**config.mk**
```make
export PLATFORM = ihp-sg13g2
export DESIGN_NAME = param_seven_seg_scan_driver_flat
export DESIGN_NICKNAME = d
export VERILOG_FILES = /design/src/rtl/param_seven_seg_scan_driver_if.sv /design/src/rtl/param_seven_seg_scan_driver.sv /design/src/flat_wrapper.sv
export SDC_FILE = /design/constraint.sdc
export NUM_CORES = 1
export LEC_CHECK = 0
export ABC_AREA = 0
export BUFFER_PORTS_ARGS = -buffer_cell sg13g2_buf_2
export CORE_MARGIN = 30
export CORE_UTILIZATION = 60
export DETAILED_ROUTE_END_ITERATION = 8
export PLACE_DENSITY_LB_ADDON = 0.3
export SYNTH_ARGS = -nofsm -noshare
export SYNTH_HDL_FRONTEND = slang
export SYNTH_SLANG_ARGS = --single-unit
```
**constraint.sdc**
```tcl
create_clock -name clk -period 3.1 [get_ports clk]
set_input_delay 0.31 -clock clk [delete_from_list [all_inputs] [get_ports clk]]
set_output_delay 0.31 -clock clk [all_outputs]
set_load 0.02 [all_outputs]
```
**src/rtl/param_seven_seg_scan_driver_if.sv**
```systemverilog
// Display-side bundle for param_seven_seg_scan_driver.
//   master : drives the digit/dp/blanking/brightness requests, observes the panel pins
//   slave  : the scan driver; samples requests, drives anodes, cathodes, dp, frame_start
// Signals:
//   bcd_in      [4*NUM_DIGITS] BCD digits, digit 0 in the low nibble
//   dp_in       [NUM_DIGITS]   decimal point request per digit, 1 = lit
//   blank_lz                   leading-zero blanking enable
//   brightness  [BRIGHT_W]     PWM duty level, 0 = dark
//   seg_anode   [NUM_DIGITS]   digit enables, active-low
//   seg_cathode [7]            segments {g,f,e,d,c,b,a}, active-low
//   seg_dp                     decimal point segment, active-low
//   frame_start                one-cycle pulse when a new snapshot is taken
interface param_seven_seg_scan_driver_if #(
  parameter int unsigned NUM_DIGITS = 4,
  parameter int unsigned BRIGHT_W   = 4
);

  logic [4*NUM_DIGITS-1:0] bcd_in;
  logic [NUM_DIGITS-1:0]   dp_in;
  logic                    blank_lz;
  logic [BRIGHT_W-1:0]     brightness;
  logic [NUM_DIGITS-1:0]   seg_anode;
  logic [6:0]              seg_cathode;
  logic                    seg_dp;
  logic                    frame_start;

  modport master (
    output bcd_in, dp_in, blank_lz, brightness,
    input  seg_anode, seg_cathode, seg_dp, frame_start
  );

  modport slave (
    input  bcd_in, dp_in, blank_lz, brightness,
    output seg_anode, seg_cathode, seg_dp, frame_start
  );

endinterface

```
**src/rtl/param_seven_seg_scan_driver.sv**
```systemverilog
// Multiplexed seven-segment scan driver with leading-zero blanking and PWM dimming.
// Each digit owns a slot of DIGIT_CYCLES clocks; the slot is divided into
// 2^BRIGHT_W sub-slots and the digit is lit only while sub-slot < brightness.
// Inputs are sampled into a snapshot once per frame so a frame never tears.
// Ports:
//   clk      system clock, rising edge
//   rst      synchronous active-high reset
//   io_disp  slave side of param_seven_seg_scan_driver_if (requests in, panel pins out)
// All panel outputs are registered; they show the state of the previous cycle.
module param_seven_seg_scan_driver #(
  parameter int unsigned NUM_DIGITS   = 4,
  parameter int unsigned DIGIT_CYCLES = 1024,
  parameter int unsigned BRIGHT_W     = 4
) (
  input  logic                          clk,
  input  logic                          rst,
  param_seven_seg_scan_driver_if.slave  io_disp
);

  localparam int unsigned SLOT_W    = $clog2(DIGIT_CYCLES);
  localparam int unsigned DIG_W     = (NUM_DIGITS > 1) ? $clog2(NUM_DIGITS) : 1;
  localparam int unsigned SUB_SHIFT = SLOT_W - BRIGHT_W;
  localparam int unsigned BCD_W     = 4 * NUM_DIGITS;

  localparam logic [SLOT_W-1:0] SLOT_LAST  = SLOT_W'(DIGIT_CYCLES - 1);
  localparam logic [DIG_W-1:0]  DIGIT_LAST = DIG_W'(NUM_DIGITS - 1);
  localparam logic [6:0]        SEG_OFF    = 7'b1111111;
  localparam logic [6:0]        SEG_DASH   = 7'b0111111;

  // Frame snapshot of all display requests
  typedef struct packed {
    logic [BCD_W-1:0]      bcd;
    logic [NUM_DIGITS-1:0] dp;
    logic                  blank_lz;
    logic [BRIGHT_W-1:0]   bright;
  } snap_t;

  // LOAD: first cycle out of reset, snapshot pending; SCAN: normal multiplexing
  typedef enum logic [0:0] {
    ST_LOAD = 1'b0,
    ST_SCAN = 1'b1
  } state_t;

  state_t                r_state;
  state_t                w_state_nxt;
  logic [SLOT_W-1:0]     r_slot;
  logic [DIG_W-1:0]      r_digit;
  snap_t                 r_snap;

  logic [NUM_DIGITS-1:0] r_anode;
  logic [6:0]            r_cathode;
  logic                  r_dp;
  logic                  r_frame_start;

  logic                  w_frame_wrap;
  logic                  w_capture;
  logic                  w_advance;
  logic [NUM_DIGITS-1:0] w_blank_vec;
  logic [NUM_DIGITS-1:0] w_sel;
  logic [3:0]            w_cur_bcd;
  logic                  w_cur_dp;
  logic                  w_cur_blank;
  logic [BRIGHT_W-1:0]   w_sub;
  logic                  w_pwm_on;
  logic                  w_lit;
  logic [NUM_DIGITS-1:0] w_anode_nxt;
  logic [6:0]            w_cathode_nxt;
  logic                  w_dp_nxt;

  // Active-low segment pattern {g,f,e,d,c,b,a}; non-BCD codes show a dash
  function automatic logic [6:0] f_decode(input logic [3:0] bcd);
    logic [6:0] seg;
    case (bcd)
      4'd0:    seg = 7'b1000000;
      4'd1:    seg = 7'b1111001;
      4'd2:    seg = 7'b0100100;
      4'd3:    seg = 7'b0110000;
      4'd4:    seg = 7'b0011001;
      4'd5:    seg = 7'b0010010;
      4'd6:    seg = 7'b0000010;
      4'd7:    seg = 7'b1111000;
      4'd8:    seg = 7'b0000000;
      4'd9:    seg = 7'b0010000;
      default: seg = SEG_DASH;
    endcase
    return seg;
  endfunction

  // Last slot of the last digit: the next edge starts a new frame
  assign w_frame_wrap = (r_slot == SLOT_LAST) && (r_digit == DIGIT_LAST);

  // Scan state register
  always_ff @(posedge clk) begin
    if (rst) begin
      r_state <= ST_LOAD;
    end else begin
      r_state <= w_state_nxt;
    end
  end

  // Scan next-state logic
  always_comb begin
    w_state_nxt = r_state;
    case (r_state)
      ST_LOAD: w_state_nxt = ST_SCAN;
      ST_SCAN: w_state_nxt = ST_SCAN;
      default: w_state_nxt = ST_LOAD;
    endcase
  end

  // Scan control outputs: LOAD holds the counters at 0 while the first snapshot lands
  always_comb begin
    w_capture = 1'b0;
    w_advance = 1'b0;
    case (r_state)
      ST_LOAD: w_capture = 1'b1;
      ST_SCAN: begin
        w_advance = 1'b1;
        w_capture = w_frame_wrap;
      end
      default: w_capture = 1'b0;
    endcase
  end

  // Slot counter and digit index
  always_ff @(posedge clk) begin
    if (rst) begin
      r_slot  <= '0;
      r_digit <= '0;
    end else if (w_advance) begin
      if (r_slot == SLOT_LAST) begin
        r_slot  <= '0;
        r_digit <= (r_digit == DIGIT_LAST) ? '0 : r_digit + DIG_W'(1);
      end else begin
        r_slot <= r_slot + SLOT_W'(1);
      end
    end
  end

  // Frame snapshot
  always_ff @(posedge clk) begin
    if (rst) begin
      r_snap <= '0;
    end else if (w_capture) begin
      r_snap.bcd      <= io_disp.bcd_in;
      r_snap.dp       <= io_disp.dp_in;
      r_snap.blank_lz <= io_disp.blank_lz;
      r_snap.bright   <= io_disp.brightness;
    end
  end

  // Leading-zero mask: walk down from the top digit while everything seen is zero
  always_comb begin
    logic v_zero;
    v_zero      = 1'b1;
    w_blank_vec = '0;
    for (int i = int'(NUM_DIGITS) - 1; i >= 0; i--) begin
      v_zero = v_zero & (r_snap.bcd[4*i +: 4] == 4'd0);
      if (i != 0) begin
        w_blank_vec[i] = r_snap.blank_lz & v_zero;
      end
    end
  end

  // Current digit select
  always_comb begin
    w_cur_bcd   = '0;
    w_cur_dp    = 1'b0;
    w_cur_blank = 1'b0;
    w_sel       = '0;
    for (int unsigned i = 0; i < NUM_DIGITS; i++) begin
      if (r_digit == DIG_W'(i)) begin
        w_cur_bcd   = r_snap.bcd[4*i +: 4];
        w_cur_dp    = r_snap.dp[i];
        w_cur_blank = w_blank_vec[i];
        w_sel[i]    = 1'b1;
      end
    end
  end

  // PWM: upper bits of the slot counter are the sub-slot number
  assign w_sub    = BRIGHT_W'(r_slot >> SUB_SHIFT);
  assign w_pwm_on = (w_sub < r_snap.bright);
  assign w_lit    = w_pwm_on & ~w_cur_blank;

  // Panel pin values for the current cycle; a dark digit drives everything off
  always_comb begin
    w_anode_nxt   = '1;
    w_cathode_nxt = SEG_OFF;
    w_dp_nxt      = 1'b1;
    if (w_lit) begin
      w_anode_nxt   = ~w_sel;
      w_cathode_nxt = f_decode(w_cur_bcd);
      w_dp_nxt      = ~w_cur_dp;
    end
  end

  // Output registers
  always_ff @(posedge clk) begin
    if (rst) begin
      r_anode       <= '1;
      r_cathode     <= SEG_OFF;
      r_dp          <= 1'b1;
      r_frame_start <= 1'b0;
    end else begin
      r_anode       <= w_anode_nxt;
      r_cathode     <= w_cathode_nxt;
      r_dp          <= w_dp_nxt;
      r_frame_start <= w_capture;
    end
  end

  assign io_disp.seg_anode   = r_anode;
  assign io_disp.seg_cathode = r_cathode;
  assign io_disp.seg_dp      = r_dp;
  assign io_disp.frame_start = r_frame_start;

endmodule

```
**src/flat_wrapper.sv**
```systemverilog
// flat-port wrapper written by rule: the top's interface ports become plain ports
module param_seven_seg_scan_driver_flat 
#(
  parameter int unsigned NUM_DIGITS   = 4,
  parameter int unsigned DIGIT_CYCLES = 1024,
  parameter int unsigned BRIGHT_W     = 4
)
  (clk, rst, io_disp_bcd_in, io_disp_dp_in, io_disp_blank_lz, io_disp_brightness, io_disp_seg_anode, io_disp_seg_cathode, io_disp_seg_dp, io_disp_frame_start);
  param_seven_seg_scan_driver_if #(.NUM_DIGITS(NUM_DIGITS), .BRIGHT_W(BRIGHT_W)) io_disp_i ();
  input  logic clk;
  input  logic rst;
  input wire logic [$bits(io_disp_i.bcd_in)-1:0] io_disp_bcd_in;
  input wire logic [$bits(io_disp_i.dp_in)-1:0] io_disp_dp_in;
  input wire logic [$bits(io_disp_i.blank_lz)-1:0] io_disp_blank_lz;
  input wire logic [$bits(io_disp_i.brightness)-1:0] io_disp_brightness;
  output wire logic [$bits(io_disp_i.seg_anode)-1:0] io_disp_seg_anode;
  output wire logic [$bits(io_disp_i.seg_cathode)-1:0] io_disp_seg_cathode;
  output wire logic [$bits(io_disp_i.seg_dp)-1:0] io_disp_seg_dp;
  output wire logic [$bits(io_disp_i.frame_start)-1:0] io_disp_frame_start;
  assign io_disp_i.bcd_in = io_disp_bcd_in;
  assign io_disp_i.dp_in = io_disp_dp_in;
  assign io_disp_i.blank_lz = io_disp_blank_lz;
  assign io_disp_i.brightness = io_disp_brightness;
  assign io_disp_seg_anode = io_disp_i.seg_anode;
  assign io_disp_seg_cathode = io_disp_i.seg_cathode;
  assign io_disp_seg_dp = io_disp_i.seg_dp;
  assign io_disp_frame_start = io_disp_i.frame_start;
  param_seven_seg_scan_driver #(.NUM_DIGITS(NUM_DIGITS), .DIGIT_CYCLES(DIGIT_CYCLES), .BRIGHT_W(BRIGHT_W)) u_core (.clk(clk), .rst(rst), .io_disp(io_disp_i));
endmodule
```
* After elaboration in Yosys (flattened, before gate mapping)
Memory sizes are Yosys's and may differ from the RTL's. A register that Yosys moved wholly into a read port is not among the register bits.
Cells that the tools add are included.
** Word-level totals
- Register bits after elaboration :: 44
- Memory bits (read-only) :: 112
- Input port bits :: 27
- Output and inout port bits :: 13
- Logic and storage cells :: 56
- Memories :: 1
** Memory list
- (name not given) :: words 16, bits a word 7, read ports 1, clocked after Yosys merged registers in 1, wr ports 0, line param_seven_seg_scan_driver.sv:73 : case (bcd)
** Cells by class
- $add $sub $neg :: 2
- $lt $le $gt $ge :: 1
- Eq/ne operators :: 4
- Mux-type cells :: 20
- Bitwise gates (word level) :: 11
- Reductions and logical operators :: 7
** Operator list (count)
- $mux 4 :: 4
- $mux 1 :: 13
- $logic_not 4->1 :: 3
- $add 10x1->10 const B :: 1
- $eq 10x10->1 const B :: 1
- $mux 10 :: 1
- $and 1x1->1 :: 6
- $eq 2x2->1 const B :: 2
- $lt 4x4->1 :: 1
- $not 1->1 :: 4
- $not 4->4 :: 1
- $add 2x1->2 const B :: 1
- $eq 2x1->1 const B :: 1
- $logic_not 2->1 :: 1
- $mux 2 :: 1
- $pmux 1 s2 :: 1
- $reduce_and 2->1 :: 1
- $reduce_or 2->1 :: 1
- $logic_and 1x1->1 :: 1

* Logic depth before layout (Yosys ltp)
Gate-level depths: netlist of run 1.
- Word-level depth :: 11
- Depth in mapped cells :: 8

* Worst setup path after synthesis of run 1
No wires, ideal clock.
- Path type :: reg2reg
- From :: register u_core.r_digit[0]
- To :: register u_core.r_cathode[0] (netlist: u_core.io_disp.seg_cathode[0])
- Arrival :: 0.925 ns
- Path slack :: 2.052 ns
- Stages on the path, launching flop included :: 7
- Path buffers :: 2
- Period minus slack after synthesis :: 1.048 ns
- Cells stage by stage :: dfrbpq_1 > buf_16 > buf_16 > mux4_1 > and2_1 > nor3_1 > o21ai_1
** On the way
- Cells in the longest elaborated chain, start to end :: 8
- Elaborated cells between the ends (all ways) :: 15
** RTL lines
- start: declaration :: line param_seven_seg_scan_driver.sv:47 : logic [DIG_W-1:0] r_digit;
- start signal: assignment :: line param_seven_seg_scan_driver.sv:133 : r_digit <= (r_digit == DIGIT_LAST) ? '0 : r_digit + DIG_W'(1);
- $eq 2x1->1 :: line param_seven_seg_scan_driver.sv:172 : if (r_digit == DIG_W'(i)) begin
- $mux 1 (3 in a row) :: line param_seven_seg_scan_driver.sv:172
- $not 1->1 :: line param_seven_seg_scan_driver.sv:184 : assign w_lit = w_pwm_on & ~w_cur_blank;
- $and 1x1->1 :: line param_seven_seg_scan_driver.sv:184
- $not 1->1 (no line)
- $reduce_or 2->1 (no line)
- end: declaration :: line param_seven_seg_scan_driver.sv:51 : logic [6:0] r_cathode;
Parallel ways exist; a longest one is shown, timed or not.
A chain may end at the register's enable or synchronous reset.

* Final worst setup path of run 1
- From :: register u_core.r_slot[2]
- To :: register u_core.r_snap[9] (netlist name)
** On the way
- Cells in the longest elaborated chain, start to end :: 3
** RTL lines
- start: declaration :: line param_seven_seg_scan_driver.sv:46 : logic [SLOT_W-1:0] r_slot;
- start signal: assignment :: line param_seven_seg_scan_driver.sv:135 : r_slot <= r_slot + SLOT_W'(1);
- $eq 10x10->1 :: line param_seven_seg_scan_driver.sv:90 : assign w_frame_wrap = (r_slot == SLOT_LAST) && (r_digit == DIGIT_LAST);
- $logic_and 1x1->1 :: line param_seven_seg_scan_driver.sv:90
- $pmux 1 s2 :: line param_seven_seg_scan_driver.sv:115 : case (r_state)
- end: declaration :: line param_seven_seg_scan_driver.sv:48 : snap_t r_snap;
Every way passes these cells.

==> results of run 1 <==
==> cells in the final DEF, fill, tap and decap left out, drive strengths merged <==
cell    netlist  layout
buf          14      63
nand2        59      59
dfrbpq       51      51
tiehi         1      51
a21oi        28      28
nor2         22      22
inv           6      11
nand3         9       9
o21ai         7       7
xnor2         7       7
xor2          6       6
mux4          5       5
nor2b         5       5
nand2b        4       4
nor4          4       4
nand4         3       3
and2          3       3
nor3          3       3
nand3b        3       3
a221oi        2       2
a21o          1       1
==> metal layers <==
layer	wire, um	vias to the layer above	track usage, %
Metal5	0	-	0
Metal4	59	0	0
Metal3	3360	14	7.46
Metal2	3950	779	11.9
Metal1	-	1007	-
==> layout make-up <==
class	count	area [sq um]	share of cell area, %
sequential	51	2500	46.4
clock inverter	5	27.2	0.505
multi-input combinational	171	1860	34.6
inverter	6	32.7	0.606
clock buffer	9	131	2.43
tie	51	370	6.87
timing repair buffer	54	463	8.59
==> Yosys cell counts (all sizes together) <==
cell    number
and2         3
inv          6
nor2b        5
nand3        9
xor2         6
xnor2        7
buf         14
a21oi       28
nor4         4
tiehi        1
o21ai        7
dfrbpq      51
mux4         5
nand2       59
nand3b       3
a221oi       2
nor2        22
a21o         1
nand4        3
nor3         3
nand2b       4
==> final timing paths <==
kind,start,to,slack [ns],cells after the start
max,u_core.r_slot[2],u_core.r_snap[9],1.55,7
min,rst,u_core.r_snap[3],0.23,2
max reg2reg,u_core.r_slot[2],u_core.r_snap[9],1.55,7
min reg2reg,u_core.r_snap[7],u_core.r_snap[7],0.30,2
==> through the flow <==
step / cells / utilization, % / area (sq um)
6_report: 347 / 70.5 / 5390
5_1_grt: 347 / 70.5 / 5390
4_1_cts: 347 / 70.5 / 5390
3_5_place_dp: 333 / 68.4 / 5230
3_3_place_gp: 333 / 68.4 / 5230
2_1_floorplan: 293 / - / 5050
==> registers in the layout, summed over array words and instances (netlist names) <==
register,flops
u_core.r_snap,25
u_core.r_slot,10
u_core.io_disp.seg_cathode,7
u_core.io_disp.seg_anode,4
u_core.r_digit,2
u_core.io_disp.frame_start,1
u_core.io_disp.seg_dp,1
u_core.r_state,1
==> report_power, final <==
part	switching [uW]	total, uW	internal [uW]
clock network	136	248	112
registers	11.2	916	905
logic	56.8	94.8	37.9
==> logic make-up (layout without fill, tap and decap cells) <==
kind of cell | Yosys count | in the layout | synth area share (%)
and+or+nand+nor | 115 | 115 | 21.5
DFF | 51 | 51 | 53.2
AOI/OAI and AO/OA | 38 | 38 | 10.1
buffers and inverters | 20 | 74 | 6.88
xor gates and xnor gates | 13 | 13 | 4.02
muxes | 5 | 5 | 4.06
other | 1 | 51 | 0.155
==> impl.org, run 1 <==
** Outcome
- Result of the run :: complete, no violations

** Worst setup path
- The largest single stage delay on the critical path is 0.26 ns.
- Data required time at the worst endpoint :: 3.21 ns
- Worst-path cell chain :: nand4_1 > nor4_2 > nand2b_1 > buf_1 > buf_1 > nand2_2 > a21oi_2
- In this run the worst path has a maximum fanout of 8.
- The worst setup path is captured at a flop.
- Crit Path Class :: reg -> reg
- The slowest stage of the critical path belongs to the cell sg13g2_buf_1.
- Together, buffers and inverters on the worst path number 2.
- In this design, the largest share of critical-path delay is due to simple AND/OR/NAND/NOR gates.
- The worst setup path is launched from a flop.
- CP arrival :: 1.66 ns
- The most numerous cell type found on the critical path is sg13g2_buf_1.

** Clocking
- Clock root buffer :: sg13g2_buf_4
- CTS buffer count :: 9
- CTS built an H-tree with a depth of 3.
- Gates resized during post-CTS repair numbered 0.
- The longest clock path from root to sink contains 2 buffers.
- Clock latency of the later-clocked register in the worst-skew pair :: 0.23 ns
- TritonCTS built the clock tree.
- Clock-pin slew was measured on the worst setup and hold paths at 0.05 ns.
- Postcts setup bufs :: 0
- The clock net in this run drives a total of 51 sinks.
- Hold repair after CTS inserted 0 buffers.

** Timing
- Once routing completed, OpenROAD measured the worst setup slack at 1.55 ns.
- The worst pin sits at a relative slew slack of 86.5%.
- Worst Max-Slew Pin Slew :: 0.338 ns
- Max-fanout violation count :: 0
- Final period utilization :: 50.1%
- Setup repair after global routing left no endpoint under its margin.
- The total count of hold-check failures in the final report came to 0.
- Setup violations remaining at the end of the flow were counted as 0.
- Number of slew-limit violations in the final report :: 0
- Final-layout worst hold slack :: 0.227 ns
- Clock skew :: 0.00490 ns
- Post-route minimum period :: 1.55 ns
- Static timing analysis puts the maximum clock frequency at 644 MHz.
- After routing, the total negative slack on setup checks comes to 0 ns.

** Placement
- Final weighted congestion in routability-driven placement :: 0.496
- Number of buffers added on ports :: 39
- The HPWL after detailed placement is 5880 um.
- Worst Setup Slack post-DPL :: 1.55 ns

** Floorplan
- In this run the core area contains 23 standard-cell rows.
- During I/O placement, the number of pins put on the boundary was 40.
- The initial utilization of the core area, before any placement, comes to 61.4%.
- X dimension of the die :: 148 um
- The floorplan step defined a die boundary enclosing 22000 sq um.
- Height of the die :: 148 um
- The region available for standard cell placement spans 7640 sq um.
- Across the placement rows, the number of tap cells is 0.

** Synthesis
- Library cell with the largest summed area after synthesis :: sg13g2_dfrbpq_1
- #FFs+latches synth :: 51
- Summed instance area of the synthesized netlist :: 4690 sq um
- Share of the synthesized area in the top cell type :: 53.2%
- Most area-consuming cells after synthesis :: sg13g2_dfrbpq_1, sg13g2_a21oi_2, sg13g2_nand2_1
- Mean instance size in the synthesized netlist :: 19.3 sq um
- Count of different cell masters after synthesis :: 30
- Number of warnings reported in the yosys synthesis log :: 1
- Summing the sequential cell areas from Yosys gives 53.2% of the chip area.
- Count of mapped cells out of synthesis :: 243

** Drt
- Via-per-instance ratio :: 5.19
- Dividing the detail-routed wire length by the instance count gives 21.2 um.
- Via count :: 1800
- In the routed design, unresolved DRC markers number 0.
- Antenna-violating nets left :: 0
- Starting DRC count in detailed routing :: 132
- The final layout contains routed wiring with a total length of 7370 um.
- Before antenna repair, the detailed router went through 4 iterations.

** Global route
- Initial antenna violation count :: 0
- Pin count of the biggest net entering global routing :: 9
- Vias in the first global route :: 1905
- The first global-routing pass estimated 11600 um of wire.
- All-Layer GR Usage :: 4.72%
- For this run the aggregate overflow at the end of global routing stands at 0.

** Job
- The tool flagged a number of max-cap violations equal to 0.

** Final layout
- At the end of the flow, the number of nets in the layout was 371.
- Ant diodes :: 0
- The post-route netlist has 26.5% of its cells at a drive strength greater than 1.
- The filler cells instantiated in the layout total 364.
- From synthesis to final layout, the design area changed by 14.8%.

** Power
- Pleak :: 0.167 uW
- Dividing total power by cell area gives a power density of 234 nW/um^2.
- Overall power consumption after layout is estimated at 1260 uW.
- The worst-case IR drop observed on VDD is 0.00244 V.

** Min path
- The path class of the tightest hold or removal check is in -> reg.
(Power assumes the default switching activity.)
==> inputs of run 2 (changes only) <==
Settings changed: CORE_UTILIZATION 60 to 51.
Clock period 3.1 ns to 1.4 ns, I/O delays scaled along.
==> run 2 against run 1 <==
  * First-iteration DRC count shrank 11%
  * Sequential power grew 120%
  * Sequential share of layout area shrank 0.49 points
  * Design area grew 1.1%
  * Count of clock-buffer cells in the layout is the same
  * Via count shrank 3.8%
  * Worst hold slack lost 0.16 ns
  * Power grew 120%
  * Sequential cell count is the same
  * Critical path type unchanged
  * Largest power group unchanged
  * Highest routed layer unchanged
==> impl.org, run 2 (same netlist as run 1, synthesis figures left out) <==
** Outcome
- The flow ran to the end, and the final reports show no timing, DRC or antenna violations.

** Job
- The max-capacitance violation count was 0 (unchanged).

** Global route
- The total routing resource utilization after global routing is 4.47% (-0.25 points).
- The maximum number of pins on one net before global-route repair is 9 (unchanged).
- Initial antenna violation count :: 0 (unchanged)
- The total overflow reported by the global router is 0 (unchanged).
- The first-pass GRT wire length is 12000 um (+3.7%).
- Vias in the first global route :: 1932 (+1.4%)

** Timing
- The sum of negative setup slack was 0 ns (unchanged).
- The worst hold slack is 0.0678 ns (-0.159 ns).
- Setup repair after global routing left no endpoint under its margin.
- Clock skew :: 0.00517 ns (+0.000270 ns)
- The post-layout minimum cycle time was 1.26 ns (-0.293 ns).
- The number of failing setup endpoints in the final timing report came to 0 (unchanged).
- The post-route fraction of the period consumed by the critical path was 89.9% (+40 points).
- The tightest slew margin relative to the limit is 88.8% (+2.2 points).
- The fmax is 795 MHz (+23%).
- The max-slew violation total from the final report is 0 (unchanged).
- Worst Max-Slew Pin Slew :: 0.281 ns (-0.0563 ns)
- Final-report hold violation count :: 0 (unchanged)
- The max-fanout violation count came to 0 (unchanged).

** Clocking
- The number of sinks handled by clock tree synthesis is 51 (unchanged).
- Maximum level of the CTS H-tree :: 3 (unchanged)
- Postcts setup bufs :: 0 (unchanged)
- The clock latency on the worst-skew pair was 0.24 ns (about the same).
- Total of hold buffers inserted after clock tree synthesis :: 0 (unchanged)
- Post-cts gate resize count :: 0 (unchanged)
- The clock slew at the register clock pins of the worst setup and hold paths came to 0.05 ns (about the same).
- The root buffer cell chosen for the clock tree is sg13g2_buf_4.
- The total clock buffers created by CTS came to 9 (unchanged).
- TritonCTS built the clock tree.
- The maximum root-to-sink buffer count came to 2 (unchanged).

** Final layout
- The number of flip-flops in the largest register is 25 (unchanged).
- Final core utilization :: 60.3% (-10 points)
- The net count of the finished layout was 374 (+0.81%).
- The footprint of the multi-input gates is 1860 sq um (unchanged).
- Relative to the synthesized area, the layout overhead comes to 16.0%.
- Biggest register :: u_core.r_snap
- Fillcell total :: 491 (+35%)
- Most frequent cells in the layout :: sg13g2_dfrbpq_1, sg13g2_tiehi, sg13g2_buf_2, sg13g2_nand2_1
- The antenna cell count is 0 (unchanged).
- The share of post-route cells with drive strength above 1 was 28.0% (+1.5 points).
- The count of placed standard cells in the final layout, fillers left out was 350 (+0.86%).
- The area occupied by registers was 2500 sq um (unchanged).

** Placement
- The placer congestion estimate was 0.492 (-0.95%).
- The number of buffers inserted by port buffering is 39 (unchanged).
- Post-detail-place hpwl :: 6110 um (+3.9%)
- The number of cells after detailed placement came to 334 (+0.30%).

** Drt
- The detailed-router iteration count before antenna repair was 4 (unchanged).
- Antenna-violating nets left :: 0 (unchanged)
- Routed Wire Length :: 7550 um (+2.4%)
- DRC Markers :: 0 (unchanged)
- The post-detailed-route via-to-cell ratio was 4.95 (-4.6%).
- The number of DRC violations after detailed-routing iteration 0 is 117 (-11%).
- The total vias in the final route is 1732 (-3.8%).
- Average wire length per cell after detail routing :: 21.6 um (+1.6%)

** Power
- The overall power after layout came to 2800 uW (+120%).
- Pleak :: 0.245 uW (+47%)
- The cell area power density is 514 nW/um^2 (+120%).
- Max VDD drop :: 0.00360 V (+48%)

** Floorplan
- Core area :: 9030 sq um (+18%)
- Starting density of the core :: 52.0% (-9.5 points)
- The cell row count was 25 (+8.7%).
- Height of the die :: 156 um (+5.0%)
- The die area is 24300 sq um (+10%).
- Total I/O pin count :: 40 (unchanged)
- X dimension of the die :: 156 um (+5.0%)
- The tapcell count is 0 (unchanged).

** Worst setup path
- Cell family contributing the most delay on the critical path :: simple AND/OR/NAND/NOR gates
- The worst setup path is captured at a flop.
- Traced cell by cell, the critical path runs through nand4_1 > buf_2 > nor4_2 > nand2b_1 > buf_4 > nand2_2 > a21oi_2.
- Data required time at the worst endpoint :: 1.51 ns (-1.70 ns)
- The slack of the worst reg-to-reg path was 0.14 ns (-1.41 ns).
- The arrival time at the worst endpoint came to 1.37 ns (-0.29 ns).
- The buffering stage count on the worst path with inverters included is 2 (unchanged).
- Critical Path Fanout Max :: 8 (unchanged)
- STA classifies the critical path startpoint as a flop.
- The delay of the slowest cell on the worst path was 0.23 ns (-0.03 ns).
- Crit Path Class :: reg -> reg
- Crit path max-delay cell type :: sg13g2_dfrbpq_1

** Min path
- In this run the worst hold path is classified as in -> reg.
-- run 2: cell count changes in the layout (fill, tap and decap cells not counted) --
cell,change
sg13g2_buf_1,-3
sg13g2_buf_2,+3
sg13g2_buf_4,+2
sg13g2_buf_8,+1
-- run 2: per-layer routing --
layer | global-route usage [%] | up-vias | wire length, um
Metal1 | - | 1014 | -
Metal2 | 11.5 | 711 | 4310
Metal3 | 6.92 | 7 | 3220
Metal4 | 0 | 0 | 23
Metal5 | 0 | - | 0
-- run 2: worst register-to-register path, stage delays in order (launching register included) --
cell             delay, ns
sg13g2_dfrbpq_1       0.23
sg13g2_nand4_1        0.11
sg13g2_buf_2          0.11
sg13g2_nor4_2         0.14
sg13g2_nand2b_1       0.20
sg13g2_buf_4          0.19
sg13g2_nand2_2        0.08
sg13g2_a21oi_2        0.07
-- run 2: where the power goes --
part           total (uW)  switching [uW]  internal (uW)
clock                 558             311            247
combinational         213             126           87.1
sequential           2030            24.2           2000
total                2800             461           2340
-- run 2: stage by stage --
| step | setup WS (ns) | area (sq um) |
|---|---|---|
| floorplan | 0.352 | 5050 |
| global placement | 0.174 | 5270 |
| detailed placement | 0.0801 | 5270 |
| CTS | 0.0681 | 5430 |
| global route | 0.0280 | 5440 |
| finish | 0.142 | 5440 |
-- run 2: final cells by class --
type / count / share of cell area, %
inverter: 6 / 0.600
multi-input combinational: 171 / 34.2
sequential: 51 / 45.9
clock inverter: 5 / 0.500
tie: 51 / 6.80
clock buffer: 9 / 2.40
timing repair buffer: 57 / 9.57
-- run 2: worst paths after layout --
check | start | end | cells past startpoint
setup / recovery | u_core.r_slot[1] | u_core.r_snap[12] | 7
hold / removal | io_disp_dp_in[3] | u_core.r_snap[8] | 3
setup reg to reg | u_core.r_slot[1] | u_core.r_snap[12] | 7
hold reg to reg | u_core.r_snap[7] | u_core.r_snap[7] | 2
